This design was run with a modified .lib file in place of the original IHP SG13G2 PDK's. Gate delays, capacitances and power were changed (see the excerpt below), so these are not the results of the original IHP SG13G2. The PDK's .lef, .gds and wire RC files are unchanged.

## src/rtl/beverage_sequencer.sv

```systemverilog
// Recipe sequencer: debounced buttons pick a recipe and run its enabled ingredient valves on a tick base.
// Outputs are registered; a select event in cycle t shows busy and the first valve in t+1; no backpressure.
module beverage_sequencer #(
   parameter int                       N_RECIPES  = 4,
   parameter logic [N_RECIPES*5-1:0]   RECIPE_MASK = 20'h7FCE3,
   parameter int                       TICK_DIV   = 50000000,
   parameter int                       STEP_TICKS = 3,
   parameter int                       FIN_TICKS  = 2,
   parameter int                       DEB_CYCLES = 1000000,
   parameter int                       CNT_W      = 8,
   localparam int                      RW         = $clog2(N_RECIPES)
) (
   input  logic             clk,
   input  logic             reset,
   input  logic             next_n,
   input  logic             select_n,
   input  logic             cancel_n,
   output logic [RW-1:0]    recipe_sel,
   output logic [2:0]       step_code,
   output logic [4:0]       valve,
   output logic             busy,
   output logic             done,
   output logic             aborted,
   output logic [CNT_W-1:0] brew_count
);

   localparam int NXT = 0;
   localparam int SEL = 1;
   localparam int CAN = 2;

   localparam int DW = $clog2(DEB_CYCLES + 1);
   localparam int TW = $clog2(TICK_DIV + 1);
   localparam int KW = $clog2(((STEP_TICKS > FIN_TICKS) ? STEP_TICKS : FIN_TICKS) + 1);

   localparam logic [DW-1:0] DEB_LAST  = DW'(DEB_CYCLES - 1);
   localparam logic [TW-1:0] TICK_LAST = TW'(TICK_DIV - 1);
   localparam logic [KW-1:0] STEP_LAST = KW'(STEP_TICKS - 1);
   localparam logic [KW-1:0] FIN_LAST  = KW'(FIN_TICKS - 1);
   localparam logic [RW-1:0] SEL_LAST  = RW'(N_RECIPES - 1);

   typedef enum logic [1:0] {S_IDLE, S_STEP, S_FINISH} state_t;

   logic [2:0]    raw;
   logic [2:0]    sync1_q, sync2_q, deb_q, press_q;
   logic [DW-1:0] deb_cnt_q [3];

   logic [TW-1:0] presc_q;
   logic          tick;
   logic          brew_start;

   state_t        state_q;
   logic [RW-1:0] recipe_q;
   logic [4:0]    act_mask_q;
   logic [2:0]    step_q;
   logic [KW-1:0] tcnt_q;
   logic [2:0]    code_q;
   logic [4:0]    valve_q;
   logic          busy_q, done_q, abort_q;
   logic [CNT_W-1:0] count_q;

   logic [3:0]       first_hit, next_hit;
   logic [CNT_W-1:0] count_d;

   // Lowest enabled step at or above lo, as {found, index}.
   function automatic logic [3:0] find_step(input logic [4:0] m, input logic [2:0] lo);
      logic [3:0] r;
      r = '0;
      for (int i = 4; i >= 0; i--) begin
         if (m[i] && (3'(i) >= lo)) r = {1'b1, 3'(i)};
      end
      return r;
   endfunction

   function automatic logic [4:0] mask_of(input logic [RW-1:0] r);
      logic [4:0] m;
      m = '0;
      for (int i = 0; i < N_RECIPES; i++) begin
         if (r == RW'(i)) m = RECIPE_MASK[i*5 +: 5];
      end
      return m;
   endfunction

   assign raw = {cancel_n, select_n, next_n};

   // Level only moves after DEB_CYCLES straight disagreeing cycles; the press pulse rides on the 1->0 update.
   always_ff @(posedge clk or posedge reset) begin
      if (reset) begin
         sync1_q <= '1;
         sync2_q <= '1;
         deb_q   <= '1;
         press_q <= '0;
         for (int b = 0; b < 3; b++) deb_cnt_q[b] <= '0;
      end else begin
         sync1_q <= raw;
         sync2_q <= sync1_q;
         for (int b = 0; b < 3; b++) begin
            press_q[b] <= 1'b0;
            if (sync2_q[b] == deb_q[b]) begin
               deb_cnt_q[b] <= '0;
            end else if (deb_cnt_q[b] == DEB_LAST) begin
               deb_cnt_q[b] <= '0;
               deb_q[b]     <= sync2_q[b];
               press_q[b]   <= ~sync2_q[b];
            end else begin
               deb_cnt_q[b] <= deb_cnt_q[b] + 1'b1;
            end
         end
      end
   end

   assign tick       = (presc_q == TICK_LAST);
   assign brew_start = (state_q == S_IDLE) && press_q[SEL];

   always_ff @(posedge clk or posedge reset) begin
      if (reset) begin
         presc_q <= '0;
      end else if (brew_start || tick) begin
         presc_q <= '0;
      end else begin
         presc_q <= presc_q + 1'b1;
      end
   end

   assign first_hit = find_step(mask_of(recipe_q), 3'd0);
   assign next_hit  = find_step(act_mask_q, step_q + 3'd1);
   assign count_d   = (count_q == '1) ? count_q : count_q + 1'b1;

   always_ff @(posedge clk or posedge reset) begin
      if (reset) begin
         state_q    <= S_IDLE;
         recipe_q   <= '0;
         act_mask_q <= '0;
         step_q     <= '0;
         tcnt_q     <= '0;
         code_q     <= '0;
         valve_q    <= '0;
         busy_q     <= 1'b0;
         done_q     <= 1'b0;
         abort_q    <= 1'b0;
         count_q    <= '0;
      end else begin
         abort_q <= 1'b0;
         case (state_q)
            S_IDLE: begin
               // Select wins over next and cancel in the same cycle.
               if (press_q[SEL]) begin
                  act_mask_q <= mask_of(recipe_q);
                  tcnt_q     <= '0;
                  busy_q     <= 1'b1;
                  if (first_hit[3]) begin
                     state_q <= S_STEP;
                     step_q  <= first_hit[2:0];
                     code_q  <= first_hit[2:0] + 3'd1;
                     valve_q <= 5'd1 << first_hit[2:0];
                  end else begin
                     state_q <= S_FINISH;
                     code_q  <= 3'd6;
                     done_q  <= 1'b1;
                     count_q <= count_d;
                  end
               end else if (press_q[NXT]) begin
                  recipe_q <= (recipe_q == SEL_LAST) ? '0 : recipe_q + 1'b1;
               end
            end
            S_STEP: begin
               if (press_q[CAN]) begin
                  state_q <= S_IDLE;
                  code_q  <= '0;
                  valve_q <= '0;
                  busy_q  <= 1'b0;
                  abort_q <= 1'b1;
               end else if (tick) begin
                  if (tcnt_q == STEP_LAST) begin
                     tcnt_q <= '0;
                     if (next_hit[3]) begin
                        step_q  <= next_hit[2:0];
                        code_q  <= next_hit[2:0] + 3'd1;
                        valve_q <= 5'd1 << next_hit[2:0];
                     end else begin
                        state_q <= S_FINISH;
                        code_q  <= 3'd6;
                        valve_q <= '0;
                        done_q  <= 1'b1;
                        count_q <= count_d;
                     end
                  end else begin
                     tcnt_q <= tcnt_q + 1'b1;
                  end
               end
            end
            S_FINISH: begin
               if (press_q[CAN] || (tick && (tcnt_q == FIN_LAST))) begin
                  state_q <= S_IDLE;
                  tcnt_q  <= '0;
                  code_q  <= '0;
                  busy_q  <= 1'b0;
                  done_q  <= 1'b0;
               end else if (tick) begin
                  tcnt_q <= tcnt_q + 1'b1;
               end
            end
            default: state_q <= S_IDLE;
         endcase
      end
   end

   assign recipe_sel = recipe_q;
   assign step_code  = code_q;
   assign valve      = valve_q;
   assign busy       = busy_q;
   assign done       = done_q;
   assign aborted    = abort_q;
   assign brew_count = count_q;

endmodule

```

## config.mk

```make
export PLATFORM = ihp-sg13g2
export DESIGN_NAME = beverage_sequencer
export DESIGN_NICKNAME = d
export VERILOG_FILES = /design/src/rtl/beverage_sequencer.sv
export SDC_FILE = /design/constraint.sdc
export NUM_CORES = 1
export LEC_CHECK = 0
export BUFFER_PORTS_ARGS = -buffer_cell sg13g2_buf_2
export CORE_ASPECT_RATIO = 1.75
export CORE_MARGIN = 24
export CORE_UTILIZATION = 55
export DETAILED_ROUTE_END_ITERATION = 16
export GPL_ROUTABILITY_DRIVEN = 0
export LIB_FILES = /design/modified/sg13g2_stdcell_typ_1p20V_25C.lib
export PLACE_DENSITY_LB_ADDON = 0.25
export SLEW_MARGIN = 30
export SYNTH_ARGS = -nofsm -noshare
export SYNTH_HDL_FRONTEND = slang
export SYNTH_SLANG_ARGS = --single-unit
```

## constraint.sdc

```tcl
create_clock -name clk -period 4.7 [get_ports clk]
set_input_delay 0.705 -clock clk [delete_from_list [all_inputs] [get_ports clk]]
set_output_delay 0.705 -clock clk [all_outputs]
set_load 0.02 [all_outputs]
```

## ihp-sg13g2_excerpts/config.mk

```make
# Excerpt of ihp-sg13g2/config.mk
# A value set with ?= is a default, which the design's own settings replace.
export DONT_USE_CELLS += \
sg13g2_lgcp_1 \
sg13g2_sighold \
sg13g2_slgcp_1 \
sg13g2_dfrbp_2
export IO_PLACER_V ?= Metal2
export IO_PLACER_H ?= Metal3
export MIN_ROUTING_LAYER    ?= Metal2
export MAX_ROUTING_LAYER    ?= Metal5
```

## ihp-sg13g2_excerpts/tech.lef

```lef
# Excerpt of ihp-sg13g2/lef/sg13g2_tech.lef
LAYER Metal1
  TYPE ROUTING ;
  DIRECTION HORIZONTAL ;
  PITCH 0.42 ;
  WIDTH 0.16 ;
END Metal1
LAYER Metal2
  TYPE ROUTING ;
  DIRECTION VERTICAL ;
  PITCH 0.48 ;
  WIDTH 0.20 ;
END Metal2
LAYER Metal3
  TYPE ROUTING ;
  DIRECTION HORIZONTAL ;
  PITCH 0.42 ;
  WIDTH 0.20 ;
END Metal3
LAYER Metal4
  TYPE ROUTING ;
  DIRECTION VERTICAL ;
  PITCH 0.48 ;
  WIDTH 0.20 ;
END Metal4
LAYER Metal5
  TYPE ROUTING ;
  DIRECTION HORIZONTAL ;
  PITCH 0.42 ;
  WIDTH 0.20 ;
END Metal5
# Excerpt of ihp-sg13g2/lef/sg13g2_stdcell.lef
SITE CoreSite
  CLASS CORE ;
  SIZE 0.48 BY 3.78 ;
END CoreSite
```

## ihp-sg13g2_excerpts/setRC.tcl

```tcl
# Excerpt of ihp-sg13g2/setRC.tcl
# kohm/um and pF/um, for estimates until the routed wires are extracted.
set_layer_rc -layer Metal2 -resistance 2.53519E-03 -capacitance 1.69121E-04
set_layer_rc -layer Metal3 -resistance 1.54329E-03 -capacitance 1.82832E-04
set_layer_rc -layer Metal4 -resistance 6.31424E-04 -capacitance 1.66454E-04
set_layer_rc -layer Metal5 -resistance 6.84051E-04 -capacitance 8.57431E-05
set_wire_rc -signal -resistance 2.07259E-03 -capacitance 1.73072E-04
set_wire_rc -clock -resistance 2.48603E-03 -capacitance 1.44812E-04
```

## ihp-sg13g2_excerpts/modified/cells.lib

```liberty
/* modified .lib (not the original values) */
/* Excerpt of the modified library that the flow read. Cells: for some kinds of gate, the type with
   the most total area after synthesis (run 1). Some cells of the worst setup path after layout (run
   1) are included. Some of that path's arcs have their delay table, with only the index points near
   the path's slews and loads. The other tables are samples, cut to their first index points.
   Everything else is left out. */
/* /design/modified/sg13g2_stdcell_typ_1p20V_25C.lib (modified) */
library (sg13g2_stdcell_typ_1p20V_25C) {
  delay_model : table_lookup;
  capacitive_load_unit (1,pf);
  leakage_power_unit : "1pW";
  time_unit : "1ns";
  voltage_unit : "1V";
  nom_voltage : 1.2;
  power_lut_template (POWER_7x7ds1) {
    variable_1 : input_transition_time;
    variable_2 : total_output_net_capacitance;
  }
  lu_table_template (TIMING_DELAY_7x7ds1) {
    variable_1 : input_net_transition;
    variable_2 : total_output_net_capacitance;
  }
  power_lut_template (passive_POWER_7x1ds1) {
    variable_1 : input_transition_time;
  }
  cell (sg13g2_a21oi_1) {
    area : 9.072;
    cell_leakage_power : 184.308;
    pin (Y) {
      direction : "output";
      function : "!((A1*A2)+B1)";
      max_capacitance : 0.3;
      timing () {
        related_pin : "A1";
        timing_sense : negative_unate;
        timing_type : combinational;
        cell_rise (TIMING_DELAY_7x7ds1) {
          index_1 ("0.0186, 0.0966, 0.174");
          index_2 ("0.001, 0.0234");
          values ( \
            "0.0661434, 0.251971", \
            "0.102433, 0.297738", \
            "0.122299, 0.336217" \
          );
        }
      }
    }
    pin (A1) {
      direction : "input";
      capacitance : 0.00247141;
    }
    pin (A2) {
      direction : "input";
      capacitance : 0.00250058;
    }
    pin (B1) {
      direction : "input";
      capacitance : 0.0023602;
    }
  }
  cell (sg13g2_and4_1) {
    area : 14.5152;
    cell_leakage_power : 220.268;
    pin (X) {
      direction : "output";
      function : "(A*B*C*D)";
      max_capacitance : 0.3;
      timing () {
        related_pin : "A";
        timing_sense : positive_unate;
        timing_type : combinational;
        cell_rise (TIMING_DELAY_7x7ds1) {
          index_1 ("0.0966, 0.174");
          index_2 ("0.001, 0.0234, 0.039");
          values ( \
            "0.20572, 0.325201, 0.390247", \
            "0.240848, 0.36164, 0.42712" \
          );
        }
      }
    }
    pin (A) {
      direction : "input";
      capacitance : 0.00258305;
    }
    pin (B) {
      direction : "input";
      capacitance : 0.00272041;
    }
    pin (C) {
      direction : "input";
      capacitance : 0.0027154;
    }
    pin (D) {
      direction : "input";
      capacitance : 0.00272407;
    }
  }
  cell (sg13g2_buf_1) {
    area : 7.2576;
    pin (X) {
      direction : "output";
      function : "A";
      max_capacitance : 0.3;
      timing () {
        related_pin : "A";
        timing_sense : positive_unate;
        timing_type : combinational;
        cell_rise (TIMING_DELAY_7x7ds1) {
          index_1 ("0.174, 0.3294, 0.6408");
          index_2 ("0.0234, 0.039");
          values ( \
            "0.314233, 0.394391", \
            "0.372975, 0.452982", \
            "0.458175, 0.537495" \
          );
        }
      }
    }
    pin (A) {
      direction : "input";
      capacitance : 0.00181071;
    }
  }
  cell (sg13g2_buf_8) {
    area : 23.5872;
    cell_leakage_power : 1232.99;
    pin (X) {
      direction : "output";
      function : "A";
      max_capacitance : 2.4;
    }
    pin (A) {
      direction : "input";
      capacitance : 0.00685262;
    }
  }
  cell (sg13g2_dfrbpq_1) {
    area : 48.9888;
    cell_leakage_power : 469.675;
    pin (Q) {
      direction : "output";
      function : "IQ";
      max_capacitance : 0.3;
      timing () {
        related_pin : "CLK";
        timing_sense : non_unate;
        timing_type : rising_edge;
        cell_rise (TIMING_DELAY_7x7ds1) {
          index_1 ("0.0186, 0.0966, 0.174");
          index_2 ("0.001, 0.0234, 0.039");
          values ( \
            "0.173506, 0.245927, 0.294008", \
            "0.21521, 0.288269, 0.336479", \
            "0.243703, 0.316628, 0.364825" \
          );
        }
      }
    }
    pin (CLK) {
      direction : "input";
      capacitance : 0.00274198;
      internal_power () {
        rise_power (passive_POWER_7x1ds1) {
          index_1 ("0.0186, 0.0966");
          values ( \
            "0.0117096, 0.0113001" \
          );
        }
      }
    }
    pin (D) {
      direction : "input";
      capacitance : 0.00140542;
    }
    pin (RESET_B) {
      direction : "input";
      capacitance : 0.00503579;
    }
    ff (IQ,IQN) {
      clear : "RESET_B'";
      clocked_on : "CLK";
      next_state : "D";
    }
  }
  cell (sg13g2_inv_1) {
    area : 5.4432;
    cell_leakage_power : 62.3732;
    pin (Y) {
      direction : "output";
      function : "!(A)";
      max_capacitance : 0.3;
      timing () {
        related_pin : "A";
        timing_sense : negative_unate;
        timing_type : combinational;
        cell_rise (TIMING_DELAY_7x7ds1) {
          index_1 ("0.0186, 0.0966, 0.174");
          index_2 ("0.001, 0.0234, 0.039");
          values ( \
            "0.0232381, 0.0959335, 0.144795", \
            "0.0450117, 0.143938, 0.194746", \
            "0.055889, 0.181964, 0.238698" \
          );
        }
      }
    }
    pin (A) {
      direction : "input";
      capacitance : 0.00249468;
    }
  }
  cell (sg13g2_mux2_1) {
    area : 18.144;
    cell_leakage_power : 261.119;
    pin (X) {
      direction : "output";
      function : "(!S*A0)+(S*A1)";
      max_capacitance : 0.3;
      timing () {
        related_pin : "A0";
        timing_sense : positive_unate;
        timing_type : combinational;
        cell_rise (TIMING_DELAY_7x7ds1) {
          index_1 ("0.0186, 0.0966, 0.174");
          index_2 ("0.001, 0.0234, 0.039");
          values ( \
            "0.143861, 0.272455, 0.353285", \
            "0.208528, 0.337729, 0.418735", \
            "0.252534, 0.383361, 0.464627" \
          );
        }
      }
    }
    pin (A0) {
      direction : "input";
      capacitance : 0.00291958;
    }
    pin (A1) {
      direction : "input";
      capacitance : 0.00302884;
    }
    pin (S) {
      direction : "input";
      capacitance : 0.00530283;
    }
  }
  cell (sg13g2_nand2b_1) {
    area : 9.072;
    pin (Y) {
      direction : "output";
      function : "!(!A_N*B)";
      max_capacitance : 0.3;
      timing () {
        related_pin : "A_N";
        timing_sense : positive_unate;
        timing_type : combinational;
        cell_rise (TIMING_DELAY_7x7ds1) {
          index_1 ("0.3294, 0.6408");
          index_2 ("0.001, 0.0234, 0.039");
          values ( \
            "0.215059, 0.323902, 0.392712", \
            "0.278331, 0.396969, 0.465392" \
          );
        }
      }
    }
    pin (A_N) {
      direction : "input";
      capacitance : 0.00204038;
    }
    pin (B) {
      direction : "input";
      capacitance : 0.00275309;
    }
  }
  cell (sg13g2_nand3_1) {
    area : 9.072;
    cell_leakage_power : 164.779;
    pin (Y) {
      direction : "output";
      function : "!(A*B*C)";
      max_capacitance : 0.3;
    }
    pin (A) {
      direction : "input";
      capacitance : 0.00262059;
    }
    pin (B) {
      direction : "input";
      capacitance : 0.00273864;
    }
    pin (C) {
      direction : "input";
      capacitance : 0.00271104;
    }
  }
  cell (sg13g2_nand4_1) {
    area : 10.8864;
    pin (Y) {
      direction : "output";
      function : "!(A*B*C*D)";
      max_capacitance : 0.3;
      timing () {
        related_pin : "D";
        timing_sense : negative_unate;
        timing_type : combinational;
        cell_fall (TIMING_DELAY_7x7ds1) {
          index_1 ("0.0186, 0.0966, 0.174, 0.3294");
          index_2 ("0.0234, 0.039, 0.0648");
          values ( \
            "0.412206, 0.605834, 0.925128", \
            "0.458176, 0.652374, 0.972959", \
            "0.495229, 0.690277, 1.01081", \
            "0.559344, 0.759296, 1.08219" \
          );
        }
      }
    }
    pin (A) {
      direction : "input";
      capacitance : 0.00261264;
    }
    pin (B) {
      direction : "input";
      capacitance : 0.00273941;
    }
    pin (C) {
      direction : "input";
      capacitance : 0.00275645;
    }
    pin (D) {
      direction : "input";
      capacitance : 0.0027294;
    }
  }
  cell (sg13g2_nor2_1) {
    area : 7.2576;
    cell_leakage_power : 77.9481;
    pin (Y) {
      direction : "output";
      function : "!(A+B)";
      max_capacitance : 0.3;
      timing () {
        related_pin : "A";
        timing_sense : negative_unate;
        timing_type : combinational;
        cell_fall (TIMING_DELAY_7x7ds1) {
          index_1 ("0.0966, 0.174, 0.3294");
          index_2 ("0.001, 0.0234");
          values ( \
            "0.0555516, 0.133107", \
            "0.0718339, 0.171337", \
            "0.0936261, 0.229014" \
          );
        }
      }
      internal_power () {
        related_pin : "B";
        rise_power (POWER_7x7ds1) {
          index_1 ("0.0186, 0.0966");
          index_2 ("0.001, 0.0234");
          values ( \
            "0.00176056, 0.00208986", \
            "0.00169482, 0.00189022" \
          );
        }
      }
    }
    pin (A) {
      direction : "input";
      capacitance : 0.003588;
    }
    pin (B) {
      direction : "input";
      capacitance : 0.00344449;
    }
  }
  cell (sg13g2_nor3_2) {
    area : 16.3296;
    pin (Y) {
      direction : "output";
      function : "!(A+B+C)";
      max_capacitance : 0.6;
      timing () {
        related_pin : "B";
        timing_sense : negative_unate;
        timing_type : combinational;
        cell_rise (TIMING_DELAY_7x7ds1) {
          index_1 ("0.3294, 0.6408, 1.263");
          index_2 ("0.001, 0.0468");
          values ( \
            "0.131562, 0.40465", \
            "0.15602, 0.495802", \
            "0.19317, 0.631576" \
          );
        }
      }
    }
    pin (A) {
      direction : "input";
      capacitance : 0.00679643;
    }
    pin (B) {
      direction : "input";
      capacitance : 0.00678712;
    }
    pin (C) {
      direction : "input";
      capacitance : 0.00657478;
    }
  }
  cell (sg13g2_o21ai_1) {
    area : 9.072;
    cell_leakage_power : 149.435;
    pin (Y) {
      direction : "output";
      function : "!((A1+A2)*B1)";
      max_capacitance : 0.3;
      timing () {
        related_pin : "A1";
        timing_sense : negative_unate;
        timing_type : combinational;
        cell_rise (TIMING_DELAY_7x7ds1) {
          index_1 ("0.0186, 0.0966");
          index_2 ("0.001, 0.0234, 0.039");
          values ( \
            "0.114299, 0.382402, 0.565983", \
            "0.163046, 0.437815, 0.621879" \
          );
        }
      }
    }
    pin (A1) {
      direction : "input";
      capacitance : 0.00276467;
    }
    pin (A2) {
      direction : "input";
      capacitance : 0.00273929;
    }
    pin (B1) {
      direction : "input";
      capacitance : 0.0026319;
    }
  }
  cell (sg13g2_or2_1) {
    area : 9.072;
    cell_leakage_power : 225.194;
    pin (X) {
      direction : "output";
      function : "(A+B)";
      max_capacitance : 0.3;
      timing () {
        related_pin : "A";
        timing_sense : positive_unate;
        timing_type : combinational;
        cell_rise (TIMING_DELAY_7x7ds1) {
          index_1 ("0.0186, 0.0966");
          index_2 ("0.001, 0.0234");
          values ( \
            "0.0586214, 0.127235", \
            "0.0972716, 0.166429" \
          );
        }
      }
    }
    pin (A) {
      direction : "input";
      capacitance : 0.00227125;
    }
    pin (B) {
      direction : "input";
      capacitance : 0.00211335;
    }
  }
  cell (sg13g2_xnor2_1) {
    area : 14.5152;
    cell_leakage_power : 188.924;
    pin (Y) {
      direction : "output";
      function : "!(A^B)";
      max_capacitance : 0.3;
      timing () {
        related_pin : "A";
        timing_sense : non_unate;
        timing_type : combinational;
        cell_rise (TIMING_DELAY_7x7ds1) {
          index_1 ("0.0186, 0.0966");
          index_2 ("0.001, 0.0234, 0.039");
          values ( \
            "0.070171, 0.240475, 0.356488", \
            "0.1057, 0.281972, 0.398454" \
          );
        }
      }
      internal_power () {
        related_pin : "B";
        rise_power (POWER_7x7ds1) {
          index_1 ("0.0186, 0.0966");
          index_2 ("0.001, 0.0234");
          values ( \
            "0.00954559, 0.00950592", \
            "0.00914096, 0.00933014" \
          );
        }
      }
    }
    pin (A) {
      direction : "input";
      capacitance : 0.00511583;
    }
    pin (B) {
      direction : "input";
      capacitance : 0.00463036;
    }
  }
}
```

Results with the modified .lib:
* Yosys cells after proc, flatten, opt, wreduce, memory -nomap -nowiden
Index checks and enable logic that the tools add are counted.
Word-level totals: bits in registers 131, output and inout bits 21, word-level logic and storage cells 186
Operators by class: add/sub/neg operators 10, $lt $le $gt $ge 5, eq/ne operators 29, shift operators 2, muxes and demuxes 86, bitwise logic cells 7, reduce and logical (&&, ||, !) cells 26
Operators by type and width (number):
- 20-bit 2-to-1 mux | 6
- 20-bit by 1-bit adder with 20-bit output, second input constant | 3
- 20-bit == test, second input constant | 3
- 8-bit 2-to-1 mux | 7
- 5-bit 2-to-1 mux | 9
- 4-bit 2-to-1 mux | 10
- 3-bit 2-to-1 mux | 13
- 2-bit 2-to-1 mux | 15
- 26-bit by 1-bit adder with 26-bit output, second input constant | 1
- 26-bit == test, second input constant | 1
- 26-bit 2-to-1 mux | 1
- 2-bit inequality test, second input constant | 10
- 5-bit AND reduction | 4
- 1-bit 2-to-1 mux | 17
- 8-bit one-hot mux with 2 select lines | 1
- 7-bit AND reduction | 2
- 3-bit inequality test, second input constant | 4
- 2-bit one-hot mux with 3 select lines | 2
- 5-bit one-hot mux with 2 select lines | 1
- 1-bit by 3-bit << shifter with 5-bit output, first input constant | 2
- 3-bit by 1-bit adder with 3-bit output, second input constant | 3
- 3-bit one-hot mux with 3 select lines | 1
- 8-bit by 1-bit adder with 8-bit output, second input constant | 1
- 2-bit == test, second input constant | 4
- 19 further kinds | 44

* Longest topological paths before layout
Gate-level depths: netlist (run 1).
word-level depth 14, depth in mapped cells 10, mapped depth without buffers 6

* Least setup slack after synthesis (run 1)
OpenSTA, ideal clock, no wires.
kind register to register, start register presc_q[0], end register count_q[5] (netlist: brew_count[5]), library setup time 0.144 ns, arrival 2.074 ns, required time 4.556 ns, setup slack 2.482 ns, cell stages (with the launch flop) 11, clock period less this slack 2.218 ns, cells stage by stage dfrbpq_1 -> buf_8 -> and4_1 -> buf_8 -> nand4_1 -> buf_4 -> nor3_1 -> and4_1 -> buf_8 -> and4_1 -> xor2_1
On the way: cells in the longest elaborated chain, start to end 3
RTL lines:
- start, declared | line 47 | logic [TW-1:0] presc_q;
- start signal, assigned | line 120 | presc_q <= presc_q + 1'b1;
- 26-bit == test | line 111 | assign tick = (presc_q == TICK_LAST);
- 2-bit inequality test (no source line)
- 7-bit AND reduction (no source line)
- end signal, assigned | line 159 | count_q <= count_d;
- end signal, assigned | line 184 | count_q <= count_d;
- end, declared | line 59 | logic [CNT_W-1:0] count_q;
No other way between the ends. A chain may end at the register's enable or synchronous reset.

* Worst setup path in the final report (run 1)
start register presc_q[0], end register presc_q[24]
On the way: cells in the longest elaborated chain, start to end 3, elaborated cells between the ends (all ways) 4, classes of those cells 1 x add/sub; 1 x eq/ne; 1 x mux; 1 x reduce/logical
RTL lines:
- branches (longest 2 deep; another with 26-bit by 1-bit adder with 26-bit output)
- 26-bit 2-to-1 mux * | line 117 | end else if (brew_start || tick) begin
Every way passes the cells marked *.

* Use of the excerpt's cells after synthesis (run 1)
Cells by type:
- dfrbpq_1 | number 130, area 6368.5 um^2
- nor2_1 | number 112, area 812.9 um^2
- xnor2_1 | number 54, area 783.8 um^2
- nand3_1 | number 33, area 299.4 um^2
- o21ai_1 | number 29, area 263.1 um^2
- buf_8 | number 11, area 259.5 um^2
- nand4_1 | number 23, area 250.4 um^2
- mux2_1 | number 12, area 217.7 um^2
- buf_1 | number 29, area 210.5 um^2
- inv_1 | number 31, area 168.7 um^2
- and4_1 | number 11, area 159.7 um^2
- a21oi_1 | number 15, area 136.1 um^2
- nand2b_1 | number 11, area 99.8 um^2
- or2_1 | number 5, area 45.4 um^2
- nor3_2 | number 1, area 16.3 um^2
- other types (19) | number 162, area 1741.7 um^2
- total | number 669, area 11833.4 um^2

* Worst setup path after layout (run 1), arc by arc
Loads are pin plus wire capacitance. Wire resistance can move a delay away from a plain table lookup.
Start of the path: kind register to register, clock arrival at the launching flip-flop 0.6846 ns
Arcs:
- dfrbpq_1 | timing arc CLK -> Q, edges rise -> rise, wire delay to the input 0.0000 ns, input slew 0.0425 ns, load 0.0221 pF, arc delay 0.2544 ns
- and4_1 | timing arc A -> X, edges rise -> rise, wire delay to the input 0.0004 ns, input slew 0.1072 ns, load 0.0198 pF, arc delay 0.3109 ns
- nand4_1 | timing arc D -> Y, edges rise -> fall, wire delay to the input 0.0002 ns, input slew 0.1482 ns, load 0.0326 pF, arc delay 0.5970 ns
- nor3_2 | timing arc B -> Y, edges fall -> rise, wire delay to the input 0.0006 ns, input slew 0.5949 ns, load 0.0332 pF, arc delay 0.3840 ns
- nand2b_1 | timing arc A_N -> Y, edges rise -> rise, wire delay to the input 0.0001 ns, input slew 0.3302 ns, load 0.0351 pF, arc delay 0.3752 ns
- buf_1 | timing arc A -> X, edges rise -> rise, wire delay to the input 0.0007 ns, input slew 0.3061 ns, load 0.0284 pF, arc delay 0.3896 ns
- buf_1 | timing arc A -> X, edges rise -> rise, wire delay to the input 0.0004 ns, input slew 0.2268 ns, load 0.0372 pF, arc delay 0.4051 ns
- nor2_1 | timing arc A -> Y, edges rise -> fall, wire delay to the input 0.0005 ns, input slew 0.2903 ns, load 0.0049 pF, arc delay 0.1102 ns
At the end point: arrival 3.5139 ns, required time 5.2483 ns, setup slack 1.7344 ns

Results with the modified .lib:
==> flow_metrics.py, run 1 <==
metrics = {
    "drt": {
        "vias_per_cell": 6.46,
        "firstDrtPassIters": 4,
        "ant_nets": 0,
        "routed_wl_um": 17200,
        "wire_per_inst_um": 23.5,
        "drc": 0,
        "drtIter0Drc": 270,
        "wirelength_metal2_um": 9980,
        "wl_metal3_um": 6490,
        "vias": 4723,
        "metal4_length_um": 715,
    },
    "synthesis": {
        "ys_ff_latch": 130,
        "synth_nets": 674,
        "synth_area_um2": 11800,
        "yosysWarnings": 1,
        "synth_cell_types": 34,
        "avgSynthCellArea_um2": 17.7,
        "yosysSeqAreaShare_pct": 53.8,
        "syn-instance-count": 669,
    },
    "die": {
        "core_region_area_um2": 21000,
        "initial_core_util_pct": 56.5,
        "die_area_um2": 38500,
        "tap_cells": 0,
        "die_x_um": 159,
        "ios": 26,
        "fp-row-count": 50,
        "die-height_um": 242,
    },
    "final_layout": {
        "diodes": 0,
        "n_fill_cell": 999,
        "final_area_um2": 13300,
        "drive_gt1_share_pct": 11.4,
        "fin_nets": 736,
        "syn_to_final_growth_pct": 12.2,
    },
    "timing": {
        "period_share_pct": 63.1,
        "finClkSkew_ns": 0.0126,
        "hold_viol": 0,
        "setup_viol": 0,
        "tightest_slew_ns": 0.595,
        "clock.fmax_mhz": 337,
        "final-max-slew-violation-count": 0,
        "fin_tns_setup_ns": 0,
        "fin_crit_ns": 2.97,
        "relSlewSlack_pct": 76.3,
        "drv_fanout": 1,
        "rsz0062_at_grt": "false",
    },
    "status": {
        "status": "finished, violations left",
        "violations": "fanout limit",
    },
    "critical_path": {
        "worstPathRequired_ns": 5.25,
        "end_kind": "flop",
        "crit_arrival_ns": 3.51,
        "path_buf_inv": 2,
        "startpoint_type": "flop",
        "worstPathMaxFanout": 8,
        "critical_path_class": "flop to flop",
        "cpPeakStageDelay_ns": 0.60,
        "cp_slowest_cell": "nand4_1",
        "crit_family": "simple AND/OR/NAND/NOR gates",
        "crit_chain": "and4_1 > nand4_1 > nor3_2 > nand2b_1 > buf_1 > buf_1 > nor2_1",
        "cpMostUsedCell": "buf_1",
    },
    "cts": {
        "clkSlewWorstSetupHoldPaths_ns": 0.04,
        "numCtsBuffers": 49,
        "hold_buffers": 0,
        "cts_resized": 0,
        "clock_sinks": 130,
        "cts_root_buffer": "buf_8",
        "cts-htree-levels": 5,
        "cts_setup_buffers": 0,
        "cts_tree": "done",
        "clk_latency_ns": 0.70,
        "clk_path_buf_depth": 3,
    },
    "pwr": {
        "p_per_area_nw_per_um2": 232,
        "ir_drop_uv": 4330,
        "p_leak_nw": 869,
    },
    "placement": {
        "io_buffers": 25,
        "place_hpwl_um": 12400,
        "postPlaceCellArea_um2": 11700,
    },
    "grt": {
        "antenna_found_initial": 0,
        "grt_max_degree": 17,
        "grt_pass1_vias": 4643,
        "grtUsageTotal_pct": 6.19,
        "grt_pass1_wl_um": 28100,
        "grt_overflow": 0,
    },
    "min_path": {
        "hold_path.class": "primary input to flop",
    },
    "flow_run": {
        "maxCapViolations": 0,
    },
}
area by class of cell:
class | instances | area, um2 | share of cell area [%]
repair buffers | 60 | 481 | 3.62
flip-flops and latches | 130 | 6370 | 48.0
multi-input cells | 459 | 4730 | 35.6
inverters | 31 | 169 | 1.27
clock buffers | 51 | 1530 | 11.5
stage by stage:
step / utilization [%] / instances / total power [W] / hold WS, ns / setup WS, ns
2_1_floorplan: - / 669 / 0.00164 / 0.204 / 1.24
3_3_place_gp: 56.1 / 680 / 0.00164 / 0.206 / 1.94
3_5_place_dp: 56.1 / 680 / 0.00164 / 0.205 / 1.76
4_1_cts: 63.4 / 731 / 0.00309 / 0.147 / 1.74
5_1_grt: 63.4 / 731 / 0.00315 / 0.122 / 1.40
6_report: 63.4 / 731 / 0.00308 / 0.169 / 1.73
cells by family after synthesis:
group / share of synthesized area [%]
buf+inv: 6.23
simple gates: 22.8
mux: 1.84
compound gates: 4.12
flops: 53.8
xor+xnor: 11.2
flip-flops by register name, summed over array words and instances (netlist names):
register / cells
deb_cnt_q: 60
aborted: 1
valve: 5
act_mask_q: 4
press_q: 3
done: 1
brew_count: 8
recipe_sel: 2
sync2_q: 3
state_q: 2
step_code: 3
tcnt_q: 2
busy: 1
deb_q: 3
presc_q: 26
step_q: 3
sync1_q: 3
worst register-to-register path, stage by stage (launching register included):
cell	delay, ns
dfrbpq_1	0.25
and4_1	0.31
nand4_1	0.60
nor3_2	0.38
nand2b_1	0.38
buf_1	0.39
buf_1	0.41
nor2_1	0.11
cell usage after synthesis:
library cell / count / area share, %
or4_1: 2 / 0.25
inv_1: 31 / 1.4
or2_1: 5 / 0.38
nor3_2: 1 / 0.14
nor3_1: 18 / 1.4
nor4_1: 13 / 1.2
nor2_1: 112 / 6.9
nand2_2: 2 / 0.18
a21oi_1: 15 / 1.1
a21o_1: 3 / 0.32
nor2_2: 1 / 0.092
xnor2_1: 54 / 6.6
nand3_1: 33 / 2.5
a221oi_1: 1 / 0.12
nor2b_2: 1 / 0.11
and4_1: 11 / 1.3
nand2b_1: 11 / 0.84
buf_8: 11 / 2.2
nor2b_1: 10 / 0.77
and3_1: 10 / 1.1
nand2_1: 39 / 2.4
mux2_1: 12 / 1.8
xor2_1: 37 / 4.5
nand4_1: 23 / 2.1
a22oi_1: 2 / 0.18
dfrbpq_1: 130 / 54
buf_4: 3 / 0.37
nor4_2: 1 / 0.18
buf_2: 6 / 0.46
o21ai_1: 29 / 2.2
nand3b_1: 2 / 0.21
buf_1: 29 / 1.8
and2_1: 10 / 0.77
a21oi_2: 1 / 0.12
per-layer routing:
metal   vias up  GRT usage, %  part of all wire [%]
Metal1     2447             -                     -
Metal2     2143          17.5                    58
Metal3      131          8.16                    38
Metal4        2         0.307                   4.2
Metal5        -             0                 0.023
power by group:
part,internal (W),switching [W]
sequential,0.00158,0.00000485
combinational,0.00000895,0.0000226
clock,0.00110,0.000355
total,0.00269,0.000383
placed cells by master (no fill, tap or decap), types with 2 or more instances in the layout:
| master | n |
|---|---|
| nor3_1 | 18 |
| or4_1 | 2 |
| buf_2 | 25 |
| nand2b_1 | 11 |
| buf_8 | 33 |
| nand4_1 | 23 |
| o21ai_1 | 29 |
| buf_4 | 2 |
| nor2b_1 | 10 |
| a22oi_1 | 2 |
| inv_1 | 31 |
| a21o_1 | 3 |
| nor2_1 | 112 |
| nand3_1 | 33 |
| xor2_1 | 37 |
| nand3b_1 | 2 |
| dfrbpq_1 | 130 |
| mux2_1 | 12 |
| nor4_1 | 13 |
| and3_1 | 10 |
| buf_1 | 35 |
| xnor2_1 | 54 |
| buf_16 | 16 |
| nand2_1 | 39 |
| and2_1 | 10 |
| or2_1 | 5 |
| and4_1 | 11 |
| nand2_2 | 2 |
| a21oi_1 | 15 |
worst paths after layout:
check / start / to / slack (ns) / depth (start not counted)
max in group asynchronous: reset / deb_cnt_q[17] / 2.75 / 5
max reg2reg: presc_q[0] / presc_q[24] / 1.73 / 7
min: cancel_n / sync1_q[2] / 0.17 / 2
min in group asynchronous: reset / deb_cnt_q[38] / 0.44 / 2
max: presc_q[0] / presc_q[24] / 1.73 / 7
min reg2reg: sync1_q[2] / sync2_q[2] / 0.22 / 0
Power figures use the tool's default switching activity.
==> inputs of run 2 (changes only) <==
- clock period: 4.7 -> 3 ns (I/O delays scaled with it)
Results with the modified .lib:
==> flow_metrics.py, run 2 (synthesis gave the netlist of run 1 again) <==
metrics = {
    "status": {
        "status": "finished, violations left",
        "violations": "fanout limit",
    },
    "critical_path": {
        "crit_end": "presc_q[23]",
        "critical_path.startpoint": "presc_q[0]",
        "startpoint_type": "flop",
        "critical_path_class": "flop to flop",
        "worstPathRequired_ns": 3.55,
        "timing.rr.start": "presc_q[0]",
        "worstPathMaxFanout": 7,
        "r2r_cells": 7,
        "r2r_slack_ns": 0.54,
        "reg2reg_to": "presc_q[23]",
        "end_kind": "flop",
        "crit_arrival_ns": 3.02,
    },
    "timing": {
        "setup_ws_ns": 0.538,
        "fin_tns_setup_ns": 0,
        "finClkSkew_ns": 0.0148,
        "hold_viol": 0,
        "period_share_pct": 82.1,
        "tightest_slew_ns": 0.445,
        "relSlewSlack_pct": 82.3,
        "fin_crit_ns": 2.46,
        "setup_viol": 0,
        "clock.fmax_mhz": 406,
        "drv_fanout": 1,
        "rsz0062_at_grt": "false",
        "final-max-slew-violation-count": 0,
    },
    "pwr": {
        "internal_power_w": 0.00422,
        "clockPowerShare_pct": 47.5,
        "ir_drop_uv": 4860,
        "power_frac_comb_pct": 1.1,
        "p_per_area_nw_per_um2": 362,
        "power_w": 0.00484,
        "switchingPower_w": 0.000614,
        "p_leak_nw": 861,
        "swShare_pct": 12.7,
        "pwr-share-seq_pct": 51.4,
    },
    "final_layout": {
        "top_register": "deb_cnt_q",
        "layout_common_cells": "dfrbpq_1 (130), nor2_1 (112), xnor2_1 (54)",
        "n_fill_cell": 988,
        "layout_commonest_cell": "dfrbpq_1",
        "fin_nets": 744,
        "diodes": 0,
        "drive_gt1_share_pct": 11.4,
        "syn_to_final_growth_pct": 13.0,
        "largest_reg_flops": 60,
    },
    "placement": {
        "io_buffers": 25,
        "place_hpwl_um": 12800,
        "dp_slack_ns": 0.531,
    },
    "drt": {
        "routed_wl_um": 17600,
        "firstDrtPassIters": 6,
        "vias_per_cell": 6.36,
        "ant_nets": 0,
        "drtIter0Drc": 285,
        "drc": 0,
        "vias": 4701,
        "wire_per_inst_um": 23.8,
    },
    "die": {
        "tap_cells": 0,
        "initial_core_util_pct": 56.5,
        "core_region_area_um2": 21000,
        "die_x_um": 159,
        "die_area_um2": 38500,
        "ios": 26,
        "fp-row-count": 50,
        "die-height_um": 242,
    },
    "cts": {
        "clk_latency_ns": 0.70,
        "cts_tree": "done",
        "cts-htree-levels": 5,
        "clkSlewWorstSetupHoldPaths_ns": 0.04,
        "cts_resized": 0,
        "numCtsBuffers": 49,
        "clock_sinks": 130,
        "clk_path_buf_depth": 3,
        "cts_root_buffer": "buf_8",
    },
    "min_path": {
        "hold_depth": 0,
        "hold_path.class": "flop to flop",
    },
    "flow_run": {
        "maxCapViolations": 0,
    },
    "grt": {
        "grt_pass1_wl_um": 29500,
        "grtUsageTotal_pct": 6.47,
        "grt_max_degree": 17,
        "grt_overflow": 0,
        "antenna_found_initial": 0,
        "grt_pass1_vias": 4726,
    },
}
## run 2: changes by cell type in the layout (fill, tap and decap cells not counted), sizes merged
| cell | before | now |
|---|---|---|
| dlygate4sd3 | 0 | 3 |
| buf | 111 | 116 |
## run 2: area by class of cell
class                   instances  area, um2  area share (%)
flip-flops and latches        130       6370            47.6
inverters                      31        171            1.28
clock buffers                  51       1530            11.5
multi-input cells             459       4730            35.4
repair buffers                 68        566            4.24
## run 2: power by group through the flow
stage	clock (W)	sequential, W	combinational, W
after global placement	0	0.00252	0.0000492
after floorplan	0	0.00252	0.0000367
after CTS	0.00232	0.00249	0.0000539
after detailed placement	0	0.00252	0.0000509
final	0.00230	0.00249	0.0000524
after global routing	0.00241	0.00249	0.0000595
## run 2: layer usage
layer,GRT usage (%),vias to the layer above,wire length [um]
Metal5,0,-,7
Metal4,0.177,2,633
Metal3,8.19,138,6380
Metal2,18.9,2103,10600
Metal1,-,2458,-
## run 2: how the worst min path moves through the flow
stage                     from          to
floorplan           sync1_q[0]  sync2_q[0]
global placement    sync1_q[2]  sync2_q[2]
detailed placement  sync1_q[2]  sync2_q[2]
CTS                 sync1_q[2]  sync2_q[2]
global route        sync1_q[0]  sync2_q[0]
finish              sync1_q[0]  sync2_q[0]
## run 2: critical path, cell delays in order, from the launching register on
cell and delay [ns]:
dfrbpq_1 0.26, and4_1 0.32, nand4_1 0.46, buf_1 0.34
nor4_2 0.33, nand4_1 0.33, xor2_1 0.20, nor2_1 0.07
## run 2: timing repair
| item | 4_1_cts | 5_1_grt |
|---|---|---|
| setup buffers | 0 | 0 |
| hold buffers | 3 | 0 |
| endpoints found under the hold margin | 3 | 0 |
## run 2: stage by stage
stage | area [um2] | hold WS [ns] | cells | utilization, %
detailed placement | 11800 | 0.206 | 685 | 56.2
finish | 13400 | 0.222 | 739 | 63.8
CTS | 13400 | 0.222 | 739 | 63.8
global placement | 11800 | 0.206 | 685 | 56.2
global route | 13400 | 0.226 | 739 | 63.8
floorplan | 11800 | 0.204 | 669 | -
==> inputs of run 3 (changes only) <==
- clock period: 3 -> 2.2 ns (I/O delays scaled with it)
Results with the modified .lib:
==> flow_metrics.py, run 3 (synthesis gave the netlist of run 1 again) <==
metrics = {
    "status": {
        "status": "finished, violations left",
        "violations": "fanout limit",
    },
    "pwr": {
        "ir_drop_uv": 5730,
        "p_per_area_nw_per_um2": 482,
        "p_leak_nw": 838,
    },
    "timing": {
        "tightest_slew_ns": 0.420,
        "clock.fmax_mhz": 475,
        "relSlewSlack_pct": 83.2,
        "hold_viol": 0,
        "rsz0062_at_grt": "true",
        "holdWs_ns": 0.218,
        "fin_tns_setup_ns": 0,
        "fin_crit_ns": 2.11,
        "finClkSkew_ns": 0.0108,
        "period_share_pct": 95.7,
        "final-max-slew-violation-count": 0,
        "setup_viol": 0,
        "drv_fanout": 1,
    },
    "drt": {
        "metal4_length_um": 772,
        "vias": 4894,
        "wl_metal3_um": 6610,
        "ant_nets": 0,
        "drtIter0Drc": 315,
        "routed_wl_um": 18100,
        "wire_per_inst_um": 23.4,
        "firstDrtPassIters": 4,
        "drc": 0,
        "wirelength_metal2_um": 10700,
        "vias_per_cell": 6.34,
    },
    "cts": {
        "clk_path_buf_depth": 3,
        "cts_tree": "done",
        "clk_latency_ns": 0.69,
        "cts_root_buffer": "buf_8",
        "numCtsBuffers": 49,
        "cts-htree-levels": 5,
        "clkSlewWorstSetupHoldPaths_ns": 0.05,
        "clock_sinks": 130,
    },
    "die": {
        "ios": 26,
        "initial_core_util_pct": 56.5,
        "die-height_um": 242,
        "fp-row-count": 50,
        "die_area_um2": 38500,
        "core_region_area_um2": 21000,
        "tap_cells": 0,
        "die_x_um": 159,
    },
    "placement": {
        "io_buffers": 25,
        "place_hpwl_um": 12900,
        "postPlaceCellArea_um2": 11900,
    },
    "critical_path": {
        "crit_end": "presc_q[23]",
        "cpMostUsedCell": "nand4_1",
        "worstPathRequired_ns": 2.75,
        "critical_path_class": "flop to flop",
        "critical_path.startpoint": "presc_q[0]",
        "reg2reg_to": "presc_q[23]",
        "worstPathMaxFanout": 7,
        "crit_arrival_ns": 2.66,
        "cp_slowest_cell": "nand4_1",
        "cpPeakStageDelay_ns": 0.34,
        "r2r_cells": 7,
        "end_kind": "flop",
        "startpoint_type": "flop",
        "timing.rr.start": "presc_q[0]",
        "r2r_slack_ns": 0.09,
        "crit_chain": "and4_1 > nand4_1 > buf_2 > nor4_2 > nand4_1 > xor2_1 > nor2_1",
    },
    "final_layout": {
        "diodes": 0,
        "final_area_um2": 13700,
        "layout_common_cells": "dfrbpq_1 (122), nor2_1 (112), buf_1 (58)",
        "top_register": "deb_cnt_q",
        "layout_commonest_cell": "dfrbpq_1",
        "fin_nets": 777,
        "syn_to_final_growth_pct": 15.5,
        "drive_gt1_share_pct": 14.1,
        "largest_reg_flops": 60,
    },
    "grt": {
        "grt_max_degree": 17,
        "grt_pass1_vias": 4826,
        "grt_overflow": 0,
        "antenna_found_initial": 0,
        "grtUsageTotal_pct": 6.50,
        "grt_pass1_wl_um": 29900,
    },
    "min_path": {
        "hold_path.class": "flop to flop",
    },
    "flow_run": {
        "maxCapViolations": 0,
    },
}
-- run 3: cell count changes in the layout (fill, tap and decap cells not counted) --
cell      before  now
dfrbpq_2       0    8
buf_1         40   58
and3_2         0    1
buf_2         25   39
and4_1        11   10
and3_1        10    9
and4_2         0    1
dfrbpq_1     130  122
buf_8         33   34
-- run 3: area by class of cell --
class | instances | area [um2]
fill | 978 | 7290
sequential | 130 | 6380
inverter | 31 | 171
multi-input combinational | 459 | 4730
clock buffer | 51 | 1530
timing repair buffer | 101 | 847
-- run 3: through the flow --
| stage | power (W) | utilization (%) | instances | setup WS (ns) |
|---|---|---|---|---|
| floorplan | 0.00349 | - | 669 | 0.00713 |
| detailed placement | 0.00351 | 56.9 | 702 | 0.00811 |
| finish | 0.00659 | 65.2 | 772 | 0.0938 |
| CTS | 0.00662 | 64.4 | 756 | 0.0259 |
| global placement | 0.00351 | 56.9 | 702 | 0.0808 |
| global route | 0.00674 | 65.2 | 772 | -0.0642 |
-- run 3: report_power, final --
| part | internal [W] | total [W] | switching (W) |
|---|---|---|---|
| Sequential | 0.00338 | 0.00339 | 0.0000106 |
| Combinational | 0.0000235 | 0.0000725 | 0.0000489 |
| Clock | 0.00235 | 0.00312 | 0.000770 |
| Total | 0.00576 | 0.00659 | 0.000829 |
-- run 3: timing repair --
item,4_1_cts,5_1_grt
setup buffers,0,16
setup endpoints to repair,0,46
gates resized for setup,0,19
hold buffers,3,0
endpoints found under the hold margin,3,0
-- run 3: worst min-delay path by stage --
stage               startpoint          to  slack [ns]  cells past startpoint
finish              sync1_q[2]  sync2_q[2]        0.22                      0
global route        sync1_q[2]  sync2_q[2]        0.22                      0
CTS                 sync1_q[2]  sync2_q[2]        0.22                      0
detailed placement  sync1_q[2]  sync2_q[2]        0.21                      0
global placement    sync1_q[2]  sync2_q[2]        0.21                      0
floorplan           sync1_q[0]  sync2_q[0]        0.20                      0
-- run 3: critical path, delay by kind of cell, from the launching register on --
family                    cells  cell delay, ns
and+or+nand+nor               5            1.24
buffers and inverters         1            0.29
DFF                           1            0.23
xor gates and xnor gates      1            0.21
-- run 3: metal layers --
layer | up-vias | part of all wire (%) | track usage, %
Metal5 | - | 0 | 0
Metal4 | 0 | 4.3 | 0.106
Metal3 | 144 | 37 | 8.34
Metal2 | 2225 | 59 | 18.9
Metal1 | 2525 | - | -
